The PDK used here is IHP SG13G2 with a modified .lib file: the timing, capacitance and power values were changed, while the .lef, .gds and wire RC files are unchanged. All results below are for the modified .lib, and differ from what the original PDK gives.

## src/rtl/alu_cmd_sequencer.sv

```systemverilog
// -----------------------------------------------------------------------------
// alu_cmd_sequencer
//
// Command-side initiator for the 16-bit ALU. It accepts one operation on a
// valid/ready command port and drives the ALU operand and function inputs.
// After ALU_LATENCY edges it captures the ALU result and class flags and
// returns them on a valid/ready response port. Only one transaction is
// outstanding at a time, and commands are never queued.
//
// Parameters
//   ALU_LATENCY : edges from the ALU sampling A/B/ALU_FUN to ALU_OUT updating
//                 (legal range 1..15)
//
// Ports
//   CLK, RST          : clock (rising edge), asynchronous active-low reset
//   CMD_VALID/READY   : command handshake
//   CMD_A, CMD_B      : 16-bit operands
//   CMD_FUN           : 4-bit ALU function code
//   A, B, ALU_FUN     : registered drive to the ALU, changed only on accept
//   ALU_OUT           : 32-bit ALU result
//   arith/logic/cmp/shift_flag : ALU class flags
//   RSP_VALID/READY   : response handshake
//   RSP_DATA          : captured ALU_OUT
//   RSP_FLAGS         : captured {arith, logic, cmp, shift} flags
//   RSP_ERR           : captured flags were not exactly one-hot
//
// Optional feature (macro ALU_SEQ_STATS_EN)
//   OP_CNT  : saturating count of response handshakes
//   ERR_CNT : saturating count of response handshakes with RSP_ERR set
// -----------------------------------------------------------------------------
module alu_cmd_sequencer #(
  parameter int ALU_LATENCY = 1
) (
  input  logic        CLK,
  input  logic        RST,
  input  logic        CMD_VALID,
  output logic        CMD_READY,
  input  logic [15:0] CMD_A,
  input  logic [15:0] CMD_B,
  input  logic [3:0]  CMD_FUN,
  output logic [15:0] A,
  output logic [15:0] B,
  output logic [3:0]  ALU_FUN,
  input  logic [31:0] ALU_OUT,
  input  logic        arith_flag,
  input  logic        logic_flag,
  input  logic        cmp_flag,
  input  logic        shift_flag,
  output logic        RSP_VALID,
  input  logic        RSP_READY,
  output logic [31:0] RSP_DATA,
  output logic [3:0]  RSP_FLAGS,
  output logic        RSP_ERR
`ifdef ALU_SEQ_STATS_EN
  ,
  output logic [15:0] OP_CNT,
  output logic [15:0] ERR_CNT
`endif
);

  typedef enum logic [1:0] {
    ST_IDLE = 2'd0,
    ST_WAIT = 2'd1,
    ST_RESP = 2'd2
  } state_t;

  localparam logic [3:0] LAT_LOAD = 4'(ALU_LATENCY);

  state_t      state;
  state_t      state_next;
  logic [3:0]  wait_cnt;
  logic        cmd_ready_c;
  logic        accept;
  logic        capture;
  logic        rsp_done;
  logic [3:0]  flags_in;
  logic        flags_bad;

  assign flags_in = {arith_flag, logic_flag, cmp_flag, shift_flag};
  // Not one-hot: either no flag set, or clearing the lowest set bit leaves one.
  assign flags_bad = (flags_in == 4'd0) || ((flags_in & (flags_in - 4'd1)) != 4'd0);

  // Ready is gated by RST so it reads 0 while reset is held, even though the
  // state register already sits in IDLE.
  assign CMD_READY = cmd_ready_c & RST;

  // NOTE: sequential state uses non-blocking assignments so every flop samples
  // pre-edge values regardless of statement order.
  always_ff @(posedge CLK or negedge RST) begin
    if (!RST) state <= ST_IDLE;
    else      state <= state_next;
  end

  // NOTE: every output of this block gets a default first, so no path through
  // the case statement can leave a signal unassigned and infer a latch.
  always_comb begin
    state_next  = state;
    cmd_ready_c = 1'b0;
    RSP_VALID   = 1'b0;
    accept      = 1'b0;
    capture     = 1'b0;
    rsp_done    = 1'b0;
    case (state)
      ST_IDLE: begin
        cmd_ready_c = 1'b1;
        if (CMD_VALID) begin
          accept     = 1'b1;
          state_next = ST_WAIT;
        end
      end
      ST_WAIT: begin
        if (wait_cnt == 4'd0) begin
          capture    = 1'b1;
          state_next = ST_RESP;
        end
      end
      ST_RESP: begin
        RSP_VALID = 1'b1;
        if (RSP_READY) begin
          rsp_done   = 1'b1;
          state_next = ST_IDLE;
        end
      end
      default: state_next = ST_IDLE;
    endcase
  end

  // Wait counter: loaded with the latency on accept so that the capture edge
  // lands one edge after the ALU output becomes valid.
  always_ff @(posedge CLK or negedge RST) begin
    if (!RST) begin
      wait_cnt <= 4'd0;
    end else if (accept) begin
      wait_cnt <= LAT_LOAD;
    end else if (state == ST_WAIT && wait_cnt != 4'd0) begin
      wait_cnt <= wait_cnt - 4'd1;
    end
  end

  // ALU drive registers: change only on command acceptance.
  always_ff @(posedge CLK or negedge RST) begin
    if (!RST) begin
      A       <= 16'd0;
      B       <= 16'd0;
      ALU_FUN <= 4'd0;
    end else if (accept) begin
      A       <= CMD_A;
      B       <= CMD_B;
      ALU_FUN <= CMD_FUN;
    end
  end

  // Response registers: written once per transaction, held through RESP.
  always_ff @(posedge CLK or negedge RST) begin
    if (!RST) begin
      RSP_DATA  <= 32'd0;
      RSP_FLAGS <= 4'd0;
      RSP_ERR   <= 1'b0;
    end else if (capture) begin
      RSP_DATA  <= ALU_OUT;
      RSP_FLAGS <= flags_in;
      RSP_ERR   <= flags_bad;
    end
  end

`ifdef ALU_SEQ_STATS_EN
  always_ff @(posedge CLK or negedge RST) begin
    if (!RST) begin
      OP_CNT  <= 16'd0;
      ERR_CNT <= 16'd0;
    end else if (rsp_done) begin
      if (OP_CNT != 16'hFFFF) OP_CNT <= OP_CNT + 16'd1;
      if (RSP_ERR && ERR_CNT != 16'hFFFF) ERR_CNT <= ERR_CNT + 16'd1;
    end
  end
`endif

endmodule

```

## config.mk

```make
export PLATFORM = ihp-sg13g2
export DESIGN_NAME = alu_cmd_sequencer
export DESIGN_NICKNAME = d
export VERILOG_FILES = /design/src/rtl/alu_cmd_sequencer.sv
export SDC_FILE = /design/constraint.sdc
export NUM_CORES = 1
export LEC_CHECK = 0
export BUFFER_PORTS_ARGS = -buffer_cell sg13g2_buf_2
export CAP_MARGIN = 15
export CORE_ASPECT_RATIO = 0.9
export CORE_MARGIN = 17
export CORE_UTILIZATION = 43
export CTS_CLUSTER_DIAMETER = 80
export DETAILED_ROUTE_END_ITERATION = 7
export LIB_FILES = /design/modified/sg13g2_stdcell_typ_1p20V_25C.lib
export PLACE_DENSITY = 0.77
export SLEW_MARGIN = 20
export SYNTH_ARGS = -nofsm -noshare
export SYNTH_HDL_FRONTEND = slang
export SYNTH_SLANG_ARGS = --single-unit
```

## constraint.sdc

```tcl
create_clock -name CLK -period 0.9 [get_ports CLK]
set_input_delay 0.27 -clock CLK [delete_from_list [all_inputs] [get_ports CLK]]
set_output_delay 0.27 -clock CLK [all_outputs]
set_load 0.1 [all_outputs]
```

## ihp-sg13g2_excerpts/config.mk

```make
# From ihp-sg13g2/config.mk (excerpt)
# The design's config.mk overrides what is set with ?=.
export DONT_USE_CELLS += \
sg13g2_lgcp_1 \
sg13g2_sighold \
sg13g2_slgcp_1 \
sg13g2_dfrbp_2
export IO_PLACER_V ?= Metal2
export IO_PLACER_H ?= Metal3
export CORE_MARGIN ?= 17.5
export PLACE_DENSITY ?= 0.65
export MIN_ROUTING_LAYER    ?= Metal2
export MAX_ROUTING_LAYER    ?= Metal5
```

## ihp-sg13g2_excerpts/tech.lef

```lef
# From ihp-sg13g2/lef/sg13g2_tech.lef (excerpt)
LAYER Metal2
  TYPE ROUTING ;
  DIRECTION VERTICAL ;
  PITCH 0.48 ;
  WIDTH 0.20 ;
END Metal2
LAYER Metal3
  TYPE ROUTING ;
  DIRECTION HORIZONTAL ;
  PITCH 0.42 ;
  WIDTH 0.20 ;
END Metal3
LAYER Metal4
  TYPE ROUTING ;
  DIRECTION VERTICAL ;
  PITCH 0.48 ;
  WIDTH 0.20 ;
END Metal4
LAYER Metal5
  TYPE ROUTING ;
  DIRECTION HORIZONTAL ;
  PITCH 0.42 ;
  WIDTH 0.20 ;
END Metal5
# From ihp-sg13g2/lef/sg13g2_stdcell.lef (excerpt)
SITE CoreSite
  CLASS CORE ;
  SIZE 0.48 BY 3.78 ;
END CoreSite
```

## ihp-sg13g2_excerpts/setRC.tcl

```tcl
# From ihp-sg13g2/setRC.tcl (excerpt)
# Resistance in kohm and capacitance in pF, per um of wire. Final timing uses extracted values instead.
set_layer_rc -layer Metal2 -resistance 2.53519E-03 -capacitance 1.69121E-04
set_layer_rc -layer Metal3 -resistance 1.54329E-03 -capacitance 1.82832E-04
set_layer_rc -layer Metal4 -resistance 6.31424E-04 -capacitance 1.66454E-04
set_layer_rc -layer Metal5 -resistance 6.84051E-04 -capacitance 8.57431E-05
set_wire_rc -signal -resistance 2.07259E-03 -capacitance 1.73072E-04
set_wire_rc -clock -resistance 2.48603E-03 -capacitance 1.44812E-04
```

## ihp-sg13g2_excerpts/modified/cells.lib

```liberty
/* modified .lib: these are not the original PDK's values */
/* Excerpt of the modified library that the flow read. It holds, for a selection of cell families,
   the type with the most total area after synthesis (run 1). It also covers part of the worst setup
   path after layout (run 1). Delay tables are given for some arcs of that path, cut to the rows and
   columns near its slews and loads. The other tables are samples, cut to their first index points.
   Everything else is left out. */
/* /design/modified/sg13g2_stdcell_typ_1p20V_25C.lib (modified) */
library (sg13g2_stdcell_typ_1p20V_25C) {
  delay_model : table_lookup;
  capacitive_load_unit (1,pf);
  leakage_power_unit : "1pW";
  time_unit : "1ns";
  voltage_unit : "1V";
  input_threshold_pct_fall : 50;
  input_threshold_pct_rise : 50;
  nom_voltage : 1.2;
  output_threshold_pct_fall : 50;
  output_threshold_pct_rise : 50;
  slew_lower_threshold_pct_fall : 20;
  slew_lower_threshold_pct_rise : 20;
  slew_upper_threshold_pct_fall : 80;
  slew_upper_threshold_pct_rise : 80;
  power_lut_template (POWER_7x7ds1) {
    variable_1 : input_transition_time;
    variable_2 : total_output_net_capacitance;
  }
  lu_table_template (TIMING_DELAY_7x7ds1) {
    variable_1 : input_net_transition;
    variable_2 : total_output_net_capacitance;
  }
  power_lut_template (passive_POWER_7x1ds1) {
    variable_1 : input_transition_time;
  }
  cell (sg13g2_a22oi_1) {
    area : 10.8486;
    cell_leakage_power : 95.8169;
    pin (Y) {
      direction : "output";
      function : "!((A1*A2)+(B1*B2))";
      timing () {
        related_pin : "A1";
        timing_sense : negative_unate;
        timing_type : combinational;
        cell_rise (TIMING_DELAY_7x7ds1) {
          index_1 ("0.0186, 0.0966, 0.174");
          index_2 ("0.001, 0.0234, 0.039");
          values ( \
            "0.045964, 0.157717, 0.23438", \
            "0.0697238, 0.186028, 0.263007", \
            "0.0838529, 0.209592, 0.28726" \
          );
        }
      }
    }
    pin (A1) {
      direction : "input";
      capacitance : 0.00415884;
    }
    pin (A2) {
      direction : "input";
      capacitance : 0.00414822;
    }
    pin (B1) {
      direction : "input";
      capacitance : 0.00407075;
    }
    pin (B2) {
      direction : "input";
      capacitance : 0.00404062;
    }
  }
  cell (sg13g2_and2_1) {
    area : 9.072;
    cell_leakage_power : 158.251;
    pin (X) {
      direction : "output";
      function : "(A*B)";
    }
    pin (A) {
      direction : "input";
      capacitance : 0.00335618;
    }
    pin (B) {
      direction : "input";
      capacitance : 0.00334768;
    }
  }
  cell (sg13g2_and2_2) {
    area : 10.8864;
    pin (X) {
      direction : "output";
      function : "(A*B)";
      timing () {
        related_pin : "A";
        timing_sense : positive_unate;
        timing_type : combinational;
        cell_rise (TIMING_DELAY_7x7ds1) {
          index_1 ("0.0186, 0.0966");
          index_2 ("0.001, 0.0468, 0.078");
          values ( \
            "0.0845431, 0.164704, 0.210033", \
            "0.121995, 0.203023, 0.248352" \
          );
        }
      }
    }
    pin (A) {
      direction : "input";
      capacitance : 0.003351;
    }
    pin (B) {
      direction : "input";
      capacitance : 0.00337025;
    }
  }
  cell (sg13g2_buf_16) {
    area : 45.36;
    pin (X) {
      direction : "output";
      function : "A";
      timing () {
        related_pin : "A";
        timing_sense : positive_unate;
        timing_type : combinational;
        cell_rise (TIMING_DELAY_7x7ds1) {
          index_1 ("0.0186, 0.0966");
          index_2 ("0.001, 0.3744");
          values ( \
            "0.0481339, 0.11175", \
            "0.0805046, 0.145147" \
          );
        }
      }
    }
    pin (A) {
      direction : "input";
      capacitance : 0.0199484;
    }
  }
  cell (sg13g2_buf_8) {
    area : 23.5872;
    cell_leakage_power : 782.74;
    pin (X) {
      direction : "output";
      function : "A";
      internal_power () {
        related_pin : "A";
        rise_power (POWER_7x7ds1) {
          index_1 ("0.0186, 0.0966");
          index_2 ("0.001, 0.1872, 0.312");
          values ( \
            "0.0413347, 0.0460621, 0.0463012", \
            "0.0405205, 0.0437917, 0.0449228" \
          );
        }
      }
    }
    pin (A) {
      direction : "input";
      capacitance : 0.010022;
    }
  }
  cell (sg13g2_dfrbpq_1) {
    area : 48.9888;
    cell_leakage_power : 581.988;
    pin (Q) {
      direction : "output";
      function : "IQ";
    }
    pin (CLK) {
      direction : "input";
      capacitance : 0.0034898;
      internal_power () {
        rise_power (passive_POWER_7x1ds1) {
          index_1 ("0.0186, 0.0966");
          values ( \
            "0.0138085, 0.0133256" \
          );
        }
      }
    }
    pin (D) {
      direction : "input";
      capacitance : 0.00178872;
    }
    pin (RESET_B) {
      direction : "input";
      capacitance : 0.00640919;
    }
    ff (IQ,IQN) {
      clear : "RESET_B'";
      clocked_on : "CLK";
      next_state : "D";
    }
  }
  cell (sg13g2_dfrbpq_2) {
    area : 50.8032;
    pin (Q) {
      direction : "output";
      function : "IQ";
      timing () {
        related_pin : "CLK";
        timing_sense : non_unate;
        timing_type : rising_edge;
        cell_fall (TIMING_DELAY_7x7ds1) {
          index_1 ("0.0186, 0.0966");
          index_2 ("0.001, 0.0468, 0.078");
          values ( \
            "0.215167, 0.295628, 0.340854", \
            "0.263641, 0.344009, 0.389285" \
          );
        }
      }
    }
    pin (CLK) {
      direction : "input";
      capacitance : 0.00350162;
    }
    pin (D) {
      direction : "input";
      capacitance : 0.00179333;
    }
    pin (RESET_B) {
      direction : "input";
      capacitance : 0.00646471;
    }
    ff (IQ,IQN) {
      clear : "RESET_B'";
      clocked_on : "CLK";
      next_state : "D";
    }
  }
  cell (sg13g2_inv_1) {
    area : 5.4432;
    cell_leakage_power : 73.0837;
    pin (Y) {
      direction : "output";
      function : "!(A)";
      timing () {
        related_pin : "A";
        timing_sense : negative_unate;
        timing_type : combinational;
        cell_rise (TIMING_DELAY_7x7ds1) {
          index_1 ("0.0186, 0.0966, 0.174");
          index_2 ("0.001, 0.0234, 0.039");
          values ( \
            "0.0207703, 0.0857459, 0.129418", \
            "0.0402317, 0.128653, 0.174065", \
            "0.0499539, 0.16264, 0.213349" \
          );
        }
      }
    }
    pin (A) {
      direction : "input";
      capacitance : 0.00329757;
    }
  }
  cell (sg13g2_mux2_1) {
    area : 18.144;
    cell_leakage_power : 307.924;
    pin (X) {
      direction : "output";
      function : "(!S*A0)+(S*A1)";
      timing () {
        related_pin : "A0";
        timing_sense : positive_unate;
        timing_type : combinational;
        cell_rise (TIMING_DELAY_7x7ds1) {
          index_1 ("0.0186, 0.0966");
          index_2 ("0.001, 0.0234, 0.039");
          values ( \
            "0.068431, 0.1296, 0.168049", \
            "0.0991918, 0.160649, 0.199182" \
          );
        }
      }
      internal_power () {
        related_pin : "S";
        rise_power (POWER_7x7ds1) {
          index_1 ("0.0186, 0.0966, 0.174");
          index_2 ("0.001, 0.0234, 0.039");
          values ( \
            "0.0106198, 0.0110651, 0.0110973", \
            "0.010513, 0.0109357, 0.011004", \
            "0.0104764, 0.0108163, 0.0108884" \
          );
        }
      }
    }
    pin (A0) {
      direction : "input";
      capacitance : 0.00264152;
    }
    pin (A1) {
      direction : "input";
      capacitance : 0.00274038;
    }
    pin (S) {
      direction : "input";
      capacitance : 0.00479779;
    }
  }
  cell (sg13g2_nand2_1) {
    area : 7.2576;
    cell_leakage_power : 95.0574;
    pin (Y) {
      direction : "output";
      function : "!(A*B)";
      timing () {
        related_pin : "A";
        timing_sense : negative_unate;
        timing_type : combinational;
        cell_rise (TIMING_DELAY_7x7ds1) {
          index_1 ("0.0186, 0.0966");
          index_2 ("0.001, 0.0234, 0.039");
          values ( \
            "0.0236267, 0.0903347, 0.1353", \
            "0.0454538, 0.134694, 0.181263" \
          );
        }
      }
    }
    pin (A) {
      direction : "input";
      capacitance : 0.00323224;
    }
    pin (B) {
      direction : "input";
      capacitance : 0.00333549;
    }
  }
  cell (sg13g2_nor2_2) {
    area : 10.8864;
    pin (Y) {
      direction : "output";
      function : "!(A+B)";
      timing () {
        related_pin : "A";
        timing_sense : negative_unate;
        timing_type : combinational;
        cell_rise (TIMING_DELAY_7x7ds1) {
          index_1 ("0.0186, 0.0966");
          index_2 ("0.001, 0.0234");
          values ( \
            "0.0358491, 0.0966447", \
            "0.0570826, 0.124577" \
          );
        }
      }
    }
    pin (A) {
      direction : "input";
      capacitance : 0.00638365;
    }
    pin (B) {
      direction : "input";
      capacitance : 0.00616475;
    }
  }
  cell (sg13g2_nor3_1) {
    area : 9.072;
    cell_leakage_power : 123.609;
    pin (Y) {
      direction : "output";
      function : "!(A+B+C)";
    }
    pin (A) {
      direction : "input";
      capacitance : 0.00331208;
    }
    pin (B) {
      direction : "input";
      capacitance : 0.00332449;
    }
    pin (C) {
      direction : "input";
      capacitance : 0.00318864;
    }
  }
  cell (sg13g2_o21ai_1) {
    area : 9.072;
    cell_leakage_power : 78.5168;
    pin (Y) {
      direction : "output";
      function : "!((A1+A2)*B1)";
      timing () {
        related_pin : "A1";
        timing_sense : negative_unate;
        timing_type : combinational;
        cell_rise (TIMING_DELAY_7x7ds1) {
          index_1 ("0.0186, 0.0966, 0.174");
          index_2 ("0.001, 0.0234, 0.039");
          values ( \
            "0.051468, 0.172193, 0.254858", \
            "0.0734182, 0.197145, 0.280027", \
            "0.0876907, 0.218499, 0.301685" \
          );
        }
      }
    }
    pin (A1) {
      direction : "input";
      capacitance : 0.00364127;
    }
    pin (A2) {
      direction : "input";
      capacitance : 0.00360785;
    }
    pin (B1) {
      direction : "input";
      capacitance : 0.0034664;
    }
  }
  cell (sg13g2_or4_1) {
    area : 14.5152;
    cell_leakage_power : 142.725;
    pin (X) {
      direction : "output";
      function : "(A+B+C+D)";
      timing () {
        related_pin : "A";
        timing_sense : positive_unate;
        timing_type : combinational;
        cell_rise (TIMING_DELAY_7x7ds1) {
          index_1 ("0.0186, 0.0966, 0.174");
          index_2 ("0.001, 0.0234");
          values ( \
            "0.0493115, 0.100149", \
            "0.0807599, 0.131486", \
            "0.102491, 0.154119" \
          );
        }
      }
    }
    pin (A) {
      direction : "input";
      capacitance : 0.00253609;
    }
    pin (B) {
      direction : "input";
      capacitance : 0.00244721;
    }
    pin (C) {
      direction : "input";
      capacitance : 0.0024151;
    }
    pin (D) {
      direction : "input";
      capacitance : 0.00233464;
    }
  }
  cell (sg13g2_xor2_1) {
    area : 14.5152;
    cell_leakage_power : 195.906;
    pin (X) {
      direction : "output";
      function : "(A^B)";
      timing () {
        related_pin : "A";
        timing_sense : non_unate;
        timing_type : combinational;
        cell_rise (TIMING_DELAY_7x7ds1) {
          index_1 ("0.0186, 0.0966, 0.174");
          index_2 ("0.001, 0.0234, 0.039");
          values ( \
            "0.0599007, 0.19448, 0.286654", \
            "0.0890864, 0.228242, 0.320716", \
            "0.106947, 0.256663, 0.34991" \
          );
        }
      }
    }
    pin (A) {
      direction : "input";
      capacitance : 0.00689432;
    }
    pin (B) {
      direction : "input";
      capacitance : 0.00616273;
    }
  }
}
```

# results with the modified .lib
# --- Word level (Yosys, flattened, before mapping) ---
# Cells that the tools add are included.
classes:
  addsub: 2
  n_eq_ne: 5
  n_mux: 12
  bitwise: 2
  n_reduce_logical: 9
ops:
  columns: ["operator", "n"]
  rows:
  - ["logical NOT 4 bit", 2]
  - ["two-way mux 4 bit", 2]
  - ["nonzero test 4 bit", 2]
  - ["subtractor 4 x 1 -> 4 bit, second input constant", 2]
  - ["two-way mux 1 bit", 6]
  - ["two-way mux 2 bit", 3]
  - ["!= test 2 bit, second input constant", 3]
  - ["one-hot mux 2 bit (3 select lines)", 1]
  - ["bitwise AND 4 bit", 1]
  - ["AND reduction 3 bit", 1]
  - ["== test 2 x 1 -> 1 bit, second input constant", 1]
  - ["== test 2 bit, second input constant", 1]
  - ["logical NOT 2 bit", 1]
  - ["nonzero test 2 bit", 1]
  - ["bitwise AND 1 bit", 1]
  - ["logical AND 1 bit", 1]
  - ["logical OR 1 bit", 1]
word_totals:
  regBits: 79
  input_bits: 76
  out_inout_bits: 75

# --- Longest topological paths before layout ---
# Gate-level depths: netlist (run 1).
depth:
  word_depth: 4
  ltp_mapped: 6

# --- Worst setup path after synthesis (run 1) ---
# No wires, ideal clock.
synth_path:
  kind: "register -> register"
  start: "register state[1]"
  end: "register state[1]"
  setup_time_ns: 0.159
  t_arrival_ns: 1.095
  slack_ns: -0.353
  stages_incl_launch_ff: 4
  n_path_buf: 0
  synth_period_minus_slack_ns: 1.253
  path_cell_list: "dfrbpq_1 > nor2b_1 > nand2b_1 > nand2_1"
synth_between:
  elab_chain_cells: 3
  elab_cells_between_ends: 8
  classes_between: "5 x eq/ne; 1 x mux; 2 x reduce/logical"
synth_lines:
  columns: ["element", "line", "rtl"]
  rows:
  - ["start: declaration", "69", "state_t state;"]
  - ["start signal: assignment", "91", "else state <= state_next;"]
  - ["== test 2 x 1 -> 1 bit (tied with other cells)", "103", "case (state)"]
  - ["!= test 2 bit (no line)", null, null]
  - ["AND reduction 3 bit (no line)", null, null]
# Parallel ways exist; a longest one is shown, timed or not.
# A chain may end at the register's enable or synchronous reset.

# --- Final worst setup path (run 1) ---
layout_path:
  start: "register state[1]"
  end: "output port CMD_READY"
layout_between:
  elab_chain_cells: 3
layout_lines:
  columns: ["element", "line", "rtl"]
  rows:
  - ["logical NOT 2 bit", "103", null]
  - ["two-way mux 1 bit", "103", null]
  - ["bitwise AND 1 bit", "85", "assign CMD_READY = cmd_ready_c & RST;"]
  - ["end: declaration", "37", "output logic CMD_READY,"]
# Every way passes these cells.

# --- Use of the excerpt's cells after synthesis (run 1) ---
synth_cells_by_type:
  columns: ["lib_cell", "n", "area_um2"]
  rows:
  - ["dfrbpq_1", 79, 3870.1]
  - ["mux2_1", 72, 1306.4]
  - ["buf_8", 3, 70.8]
  - ["buf_16", 1, 45.4]
  - ["nor3_1", 5, 45.4]
  - ["o21ai_1", 5, 45.4]
  - ["nand2_1", 5, 36.3]
  - ["or4_1", 2, 29.0]
  - ["a22oi_1", 2, 21.7]
  - ["xor2_1", 1, 14.5]
  - ["inv_1", 2, 10.9]
  - ["and2_1", 1, 9.1]
  - ["types not in the excerpt (10)", 18, 183.3]
  - ["all cells", 196, 5688.1]

# --- Cell delays on the worst setup path of the routed design (run 1) ---
# With extracted wires. A load is pins plus wire; the timer also models wire resistance, so a delay can differ from the table's value at that load.
layout_launch:
  kind: "register -> output"
  launch_clk_at_ns: 0.2976
layout_path_arcs:
  columns: ["lib_cell", "arc", "edge_in_out", "wire_delay_in_ns", "input_transition_ns", "fanout", "load_pF", "arc_delay_ns"]
  rows:
  - ["dfrbpq_2", "CLK->Q", "rise->fall", 0.0000, 0.0290, 3, 0.0148, 0.2458]
  - ["nor2_2", "A->Y", "fall->rise", 0.0001, 0.0460, 2, 0.0115, 0.0730]
  - ["and2_2", "A->X", "rise->rise", 0.0001, 0.0607, 1, 0.0213, 0.1404]
  - ["buf_16", "A->X", "rise->rise", 0.0002, 0.0616, 1, 0.1083, 0.0829]
layout_capture:
  t_arrival_ns: 0.8435
  required_time_ns: 0.6300
  slack_ns: -0.2135

# results with the modified .lib
==> metrics.txt, run 1 <==
# setup viols final=151; Max Slew Vio Count=0; drt pass-1 iters=4; fin crit period=1110 ps; share of the synthesized area in the top cell type=68.0%; row count=28; Slew headroom=92.3%; Num CTS Buffers=17; final HPWL from detailed placement=9370 um; Hold Vio Cnt, Final=0; sequential share of power=37.9%; slew at the pin with the worst max-slew slack=192 ps; Cells after Synth=196; vias per cell=5.22; CTS tree=done; Metal2 Wirelength=8580 um; synth top area cells=dfrbpq_1 (68%), mux2_1 (23%), buf_8 (1.2%); min-delay worst type=primary input to flip-flop; Post-layout nets=526; Synth area leader=dfrbpq_1; max incr delay on CP=250 ps; initial core utilization=44.6%; global-route wire length before repair=20,700 um; Worst-path clk slew=30 ps; violated checks=fanout limit, setup timing; Worst VDD drop=38.6 mV; DR iter-0 viols=129; Die H=143 um; slowest stage cell on the critical path=dfrbpq_2; RSZ-0062 raised after global routing=yes; wire length on Metal3=5520 um; final instance area=0.0101 mm^2; pwr dens=2700 mW/mm^2; Synth Net Count=272; Switching Share=35.4%; post-layout util=78.8%; synth unique cells=22; Metal4 wire length=112 um; drc violations=0; final worst-path setup slack=-213 ps; vias in the first global route=2,685; CP max FO=3; net switching power=0.00960 W; Area after DPL=0.00751 mm^2; status=finished with violations; CTS sink cnt=79; largest net degree at the start of global routing=17; Worst-Skew Late Latency=300 ps; Seq cells post-synth=79; core area=0.0128 mm^2; CTS root buf=buf_4; Mapped Area=0.00569 mm^2; # IOs=151; yosys warns=1; ratio of cells with drive above 1 in the final layout=61.8%; startpoint types=flip-flop; CTS Buffer Depth=2; H-tree depth=4; crit path cell chain=nor2_2 > and2_2 > buf_16; Final TNS setup=-9430 ps; synthesis-to-finish area growth=76.7%; remaining antenna violation count=0; post-synthesis sequential area ratio=68.0%; max-cap viol count=0; top sig layer=Metal4; kind of cell adding the most delay to the critical path=flip-flops; WL/cell=30.7 um; grt ovf=0; Layout fillers=412; max-fanout violation count=1; Cells after DPL=381; worst hold slack=144 ps; final setup skew=6.56 ps; Pleak=373 nW; syn_area_per_cell=29.0 um^2; CP Buf/Inv Count=1; die footprint=0.0222 mm^2; All-Layer GR Usage=8.69%; internal power=0.0176 W; WS Path Type=flip-flop to output pin; GPL Wtd Cong=0.549; DIE WIDTH=155 um; Required @ worst endpoint=630 ps; tap cells=0; Max Fclk=898 MHz; vias after detailed routing=2,416; Final Non-Filler Cells=463; Total Wirelength=14,200 um; initial antenna violation count=0; CP Data Arrival Time=840 ps; Comb pwr share=51.9%; # diodes=0; Clk network pwr share=10.3%; IO Port Bufs=150; fin crit share=124%; Crit. End Element=output pin
-- cell usage in the layout, fill, tap and decap left out, types with 2 or more instances in the layout --
cell	instances
inv_1	3
buf_16	13
o21ai_1	5
buf_4	4
nand2_2	5
buf_2	80
buf_1	74
nor3_1	4
dfrbpq_2	74
dfrbpq_1	5
nor2_2	2
buf_8	104
mux2_1	72
nor2_1	4
or4_1	2
a22oi_1	2
-- sequential cells by signal, summed over array words and instances, names as in the netlist --
| signal | count |
|---|---|
| state | 2 |
| RSP_ERR | 1 |
| A | 16 |
| RSP_DATA | 32 |
| RSP_FLAGS | 4 |
| B | 16 |
| wait_cnt | 4 |
| ALU_FUN | 4 |
-- worst reg2reg max path: cells and delay by family (launching register included) --
kind	cells	stage delay, ps
simple gates	2	270
flops	1	250
mux	1	130
buf+inv	3	240
-- final cells by class --
class | count | area [um^2] | area share, %
Inverter | 2 | 10.9 | 0.108
Clock buffer | 31 | 494 | 4.91
Sequential cell | 79 | 4000 | 39.8
Timing Repair Buffer | 244 | 3870 | 38.5
Clock inverter | 1 | 5.44 | 0.0542
Multi-Input combinational cell | 106 | 1670 | 16.6
-- metrics by stage --
step	total power (W)	worst slack, ps
floorplan	0.0173	-72.6
global placement	0.0194	-28.5
detailed placement	0.0195	-55.2
CTS	0.0264	-230
global route	0.0280	-284
finish	0.0272	-213
-- cells in the mapped netlist, drive strengths merged --
cell type,n
a21o,1
a21oi,1
a221oi,1
a22oi,2
and2,1
buf,9
dfrbpq,79
inv,2
mux2,72
nand2,5
nand2b,2
nor2,6
nor2b,1
nor3,5
o21ai,5
or2,1
or4,2
xor2,1
-- timing repair --
item / in CTS / in global routing
hold buffers: 0 / 0
resized for setup: 240 / 26
pin swaps: 3 / 0
gates cloned: 0 / 0
setup endpoints to repair: 131 / 149
setup buffers: 35 / 16
-- final timing paths --
check | startpoint | to | slack (ps) | depth (start not counted)
min in group asynchronous | RST | RSP_DATA[4] | 310 | 2
max in group asynchronous | RST | RSP_FLAGS[2] | 320 | 3
hold / removal | CMD_VALID | wait_cnt[1] | 140 | 2
setup / recovery | state[1] | CMD_READY | -210 | 3
hold reg to reg | ALU_FUN[0] | ALU_FUN[0] | 390 | 1
setup reg to reg | state[1] | RSP_DATA[24] | -150 | 6
-- power by group through the flow --
stage | Combinational [W] | Clock (W) | Sequential [W]
floorplan | 0.00233 | 0 | 0.0150
global placement | 0.00996 | 0 | 0.00947
detailed placement | 0.0100 | 0 | 0.00950
CTS | 0.0134 | 0.00284 | 0.0102
global route | 0.0145 | 0.00303 | 0.0104
finish | 0.0141 | 0.00279 | 0.0103
-- routing by layer --
layer   vias to the layer above  GRT usage, %
Metal1                     1292             -
Metal2                     1095          24.0
Metal3                       29          12.2
Metal4                        0             0
Metal5                        -             0
-- cells by family (layout without fill, tap and decap cells) --
kind of cell | count (synthesis) | in the layout | share of synthesized area, %
compound gates | 10 | 10 | 1.82
buf+inv | 11 | 278 | 3.32
flops | 79 | 79 | 68.0
xor+xnor | 1 | 1 | 0.255
simple gates | 23 | 23 | 3.60
mux | 72 | 72 | 23.0
Power figures use the tool's default switching activity.
==> inputs of run 2 (changes only) <==
--- a/config.mk
+++ b/config.mk
@@ -14,6 +14,7 @@
 export DETAILED_ROUTE_END_ITERATION = 7
 export LIB_FILES = /design/modified/sg13g2_stdcell_typ_1p20V_25C.lib
 export PLACE_DENSITY = 0.77
+export SKIP_CTS_REPAIR_TIMING = 1
 export SLEW_MARGIN = 20
 export SYNTH_ARGS = -nofsm -noshare
 export SYNTH_HDL_FRONTEND = slang
# results with the modified .lib
==> metrics.txt, run 2 (synthesis results as in run 1) <==
synthesis-to-finish area growth=72.7%; vias in the first global route=2,519; total power=0.0268 W; Worst-Skew Late Latency=300 ps; Crit. End Element=output pin; Area after DPL=0.00751 mm^2; CP max FO=3; Hold Vio Cnt, Final=0; max-fanout violation count=1; Post-layout nets=502; All-Layer GR Usage=7.00%; dpl ws=-55.2 ps; CP Data Arrival Time=860 ps; global-route wire length before repair=17,200 um; WS Path Type=flip-flop to output pin; # IOs=151; net switching power=0.00951 W; CTS root buf=buf_4; internal power=0.0173 W; RSZ-0062 raised after global routing=yes; final HPWL from detailed placement=9370 um; violated checks=fanout limit, setup timing; Slew headroom=92.4%; Worst-path clk slew=30 ps; CTS sink cnt=79; startpoint types=flip-flop; CTS Buffer Depth=2; post-layout util=77.0%; DR iter-0 viols=150; fin crit period=1130 ps; sequential share of power=38.5%; fin crit share=126%; WL/cell=31.3 um; Layout fillers=434; Biggest register=RSP_DATA; # diodes=0; tap cells=0; slowest stage cell on the critical path=dfrbpq_2; final setup skew=6.68 ps; crit path cell chain=buf_1 > nor2b_2 > buf_16; max-cap viol count=0; top sig layer=Metal4; die footprint=0.0222 mm^2; slew at the pin with the worst max-slew slack=192 ps; multi-input combinational cell area=0.00167 mm^2; row count=28; status=finished with violations; Required @ worst endpoint=630 ps; drc violations=0; vias after detailed routing=2,320; Final TNS setup=-6290 ps; Metal4 wire length=60 um; wire length on Metal3=5410 um; remaining antenna violation count=0; # setup viols final=145; largest registers=RSP_DATA x32, A x16, B x16; ratio of cells with drive above 1 in the final layout=64.0%; final instance area=0.00982 mm^2; core area=0.0128 mm^2; DIE WIDTH=155 um; Max Fclk=885 MHz; Num CTS Buffers=17; Die H=143 um; initial core utilization=44.6%; min-delay worst type=primary input to flip-flop; vias per cell=5.28; drt pass-1 iters=4; most frequent cells in the layout=buf_8 (103), buf_2 (77), dfrbpq_2 (74), mux2_1 (72), buf_1 (55); Switching Share=35.5%; initial antenna violation count=0; Max Slew Vio Count=0; CTS tree=done; max incr delay on CP=250 ps; pwr dens=2730 mW/mm^2; grt ovf=0; Metal2 Wirelength=8280 um; FF/Latch Area=0.00400 mm^2; Total Wirelength=13,700 um; largest net degree at the start of global routing=17; Worst VDD drop=36.7 mV; max reg flops=32; GPL Wtd Cong=0.549; commonest non-fill, non-tap cell in the layout=buf_8; IO Port Bufs=150; final worst-path setup slack=-230 ps; Pleak=386 nW; H-tree depth=4; Comb pwr share=51.1%; Clk network pwr share=10.5%
-- run 2: worst max-delay path: cells and delay by family, from the launching register on --
family,cells,cell delay (ps)
and+or+nand+nor,1,110
buffers and inverters,2,200
DFF,1,250
-- run 2: path summary, 6_finish.rpt --
kind                                end  depth (start not counted)  slack [ps]    startpoint
min in group asynchronous   RSP_DATA[4]                          2         320           RST
max in group asynchronous  RSP_FLAGS[2]                          3         320           RST
setup / recovery              RSP_VALID                          3        -230      state[0]
hold reg to reg            RSP_FLAGS[1]                          2         380  RSP_FLAGS[1]
setup reg to reg           RSP_DATA[17]                          6        -130      state[0]
hold / removal             RSP_DATA[25]                          2         150   ALU_OUT[25]
-- run 2: layout make-up --
class	count	area share, %
multi-input cells	106	17.0
clock inverters	1	0.0554
clock buffers	31	5.02
inverters	2	0.111
repair buffers	220	37.0
flip-flops and latches	79	40.8
-- run 2: stage by stage --
stage               cells  hold WS [ps]
CTS                   413           133
detailed placement    381           338
global route          439           115
floorplan             196           345
finish                439           149
global placement      381           337
-- run 2: routing by layer --
| metal | global-route usage, % | vias up |
|---|---|---|
| Metal1 | - | 1243 |
| Metal2 | 16.9 | 1059 |
| Metal3 | 11.7 | 18 |
| Metal4 | 0 | 0 |
| Metal5 | 0 | - |
-- run 2: power groups by stage --
stage                     Combinational [W]  Clock (W)  Sequential [W]
after floorplan                     0.00233          0          0.0150
after global placement              0.00996          0         0.00947
after detailed placement             0.0100          0         0.00950
after CTS                            0.0101    0.00283         0.00946
after global routing                 0.0140    0.00302          0.0104
final                                0.0137    0.00280          0.0103
==> inputs of run 3 (changes only) <==
--- a/config.mk
+++ b/config.mk
@@ -13,6 +13,7 @@
 export CTS_CLUSTER_DIAMETER = 80
 export DETAILED_ROUTE_END_ITERATION = 7
 export LIB_FILES = /design/modified/sg13g2_stdcell_typ_1p20V_25C.lib
+export MAX_ROUTING_LAYER = Metal4
 export PLACE_DENSITY = 0.77
 export SKIP_CTS_REPAIR_TIMING = 1
 export SLEW_MARGIN = 20
==> constraint.sdc (replaced) <==
create_clock -name CLK -period 1 [get_ports CLK]
set_input_delay 0.3 -clock CLK [delete_from_list [all_inputs] [get_ports CLK]]
set_output_delay 0.3 -clock CLK [all_outputs]
set_load 0.1 [all_outputs]
# results with the modified .lib
==> metrics.txt, run 3 (synthesis results as in run 1) <==
status=finished with violations; violated checks=fanout limit, setup timing; vias per cell=5.46; slew at the pin with the worst max-slew slack=246 ps; initial antenna violation count=0; Max Slew Vio Count=0; max-fanout violation count=1; # IOs=151; Num CTS Buffers=17; CP max FO=5; Metal2 Wirelength=7800 um; Required @ worst endpoint=700 ps; largest net degree at the start of global routing=17; # diodes=0; tap cells=0; min-delay worst type=primary input to flip-flop; DR iter-0 viols=76; final worst-path setup slack=-215 ps; Slew headroom=90.2%; DIE WIDTH=155 um; core area=0.0128 mm^2; max reg flops=32; GPL Wtd Cong=0.691; Worst VDD drop=24.5 mV; Worst-path clk slew=30 ps; slowest stage cell on the critical path=dfrbpq_2; CTS sink cnt=79; Crit. End Element=output pin; Biggest register=RSP_DATA; CP Data Arrival Time=910 ps; max incr delay on CP=260 ps; IO Port Bufs=150; # setup viols final=12; startpoint types=flip-flop; WL/cell=31.7 um; largest registers=RSP_DATA x32, A x16, B x16; final HPWL from detailed placement=9620 um; Final Non-Filler Cells=414; CTS root buf=buf_4; wire length on Metal3=5210 um; Pleak=406 nW; post-layout util=73.1%; Worst-Skew Late Latency=300 ps; grt ovf=0; Total Wirelength=13,100 um; synthesis-to-finish area growth=63.9%; commonest non-fill, non-tap cell in the layout=buf_8; vias in the first global route=2,463; global-route wire length before repair=17,300 um; fin crit period=1210 ps; pwr dens=2510 mW/mm^2; remaining antenna violation count=0; CTS Buffer Depth=2; Max Fclk=823 MHz; CP Buf/Inv Count=2; All-Layer GR Usage=9.88%; final setup skew=2.91 ps; Cells after DPL=374; drc violations=0; Hold Vio Cnt, Final=0; RSZ-0062 raised after global routing=yes; Layout fillers=494; Metal4 wire length=105 um; kind of cell adding the most delay to the critical path=flip-flops; ratio of cells with drive above 1 in the final layout=64.7%; crit path cell chain=nor2_2 > buf_1 > and2_2 > buf_16; fin crit share=121%; die footprint=0.0222 mm^2; initial core utilization=44.6%; row count=28; max-cap viol count=0; most frequent cells in the layout=buf_8 (103), buf_2 (77), dfrbpq_2 (72), mux2_1 (72), buf_1 (35); top sig layer=Metal4; Post-layout nets=477; CTS tree=done; drt pass-1 iters=4; vias after detailed routing=2,260; WS Path Type=flip-flop to output pin; H-tree depth=4; total power=0.0234 W; Die H=143 um
## run 3: changes by cell type in the layout (fill, tap and decap cells not counted), moves of 3 or more
cell / previous run / this run
nand2_1: 1 / 4
nand2_2: 4 / 1
buf_16: 12 / 4
buf_1: 55 / 35
buf_4: 4 / 7
## run 3: worst paths after layout
path	from	end	slack, ps	cells past startpoint
min reg2reg	RSP_FLAGS[1]	RSP_FLAGS[1]	370	2
max	state[1]	CMD_READY	-210	4
min in group asynchronous	RST	RSP_DATA[2]	300	2
max in group asynchronous	RST	B[5]	370	3
max reg2reg	state[0]	RSP_DATA[24]	-20	6
min	CMD_VALID	wait_cnt[1]	170	2
## run 3: power by group
| part | switching (W) | total, W | internal, W |
|---|---|---|---|
| Combinational | 0.00643 | 0.0116 | 0.00520 |
| Clock | 0.000968 | 0.00250 | 0.00153 |
| Sequential | 0.000912 | 0.00925 | 0.00833 |
## run 3: final cells by class
type,count,area [um^2],area share [%]
clock buffers,31,494,5.29
clock inverters,1,5.44,0.0584
inverters,2,10.9,0.117
multi-input cells,106,1640,17.6
flip-flops and latches,79,4000,42.9
repair buffers,195,3170,34.0
## run 3: stage by stage
stage / TNS, ps / instance area [um^2] / hold WS, ps / worst slack [ps]
after floorplan: 0 / 5700 / 345 / 10.3
after global placement: 0 / 7370 / 336 / 32.9
after detailed placement: -24.2 / 7370 / 342 / -16.2
after CTS: -4120 / 7870 / 160 / -288
after global routing: -2170 / 9320 / 159 / -268
final: -460 / 9320 / 172 / -215
## run 3: routing by layer
metal   global-route usage (%)  vias to the layer above
Metal2                    18.5                     1044
Metal3                    10.9                       28
Metal5                       -                        -
Metal1                       -                     1188
Metal4                       0                        0
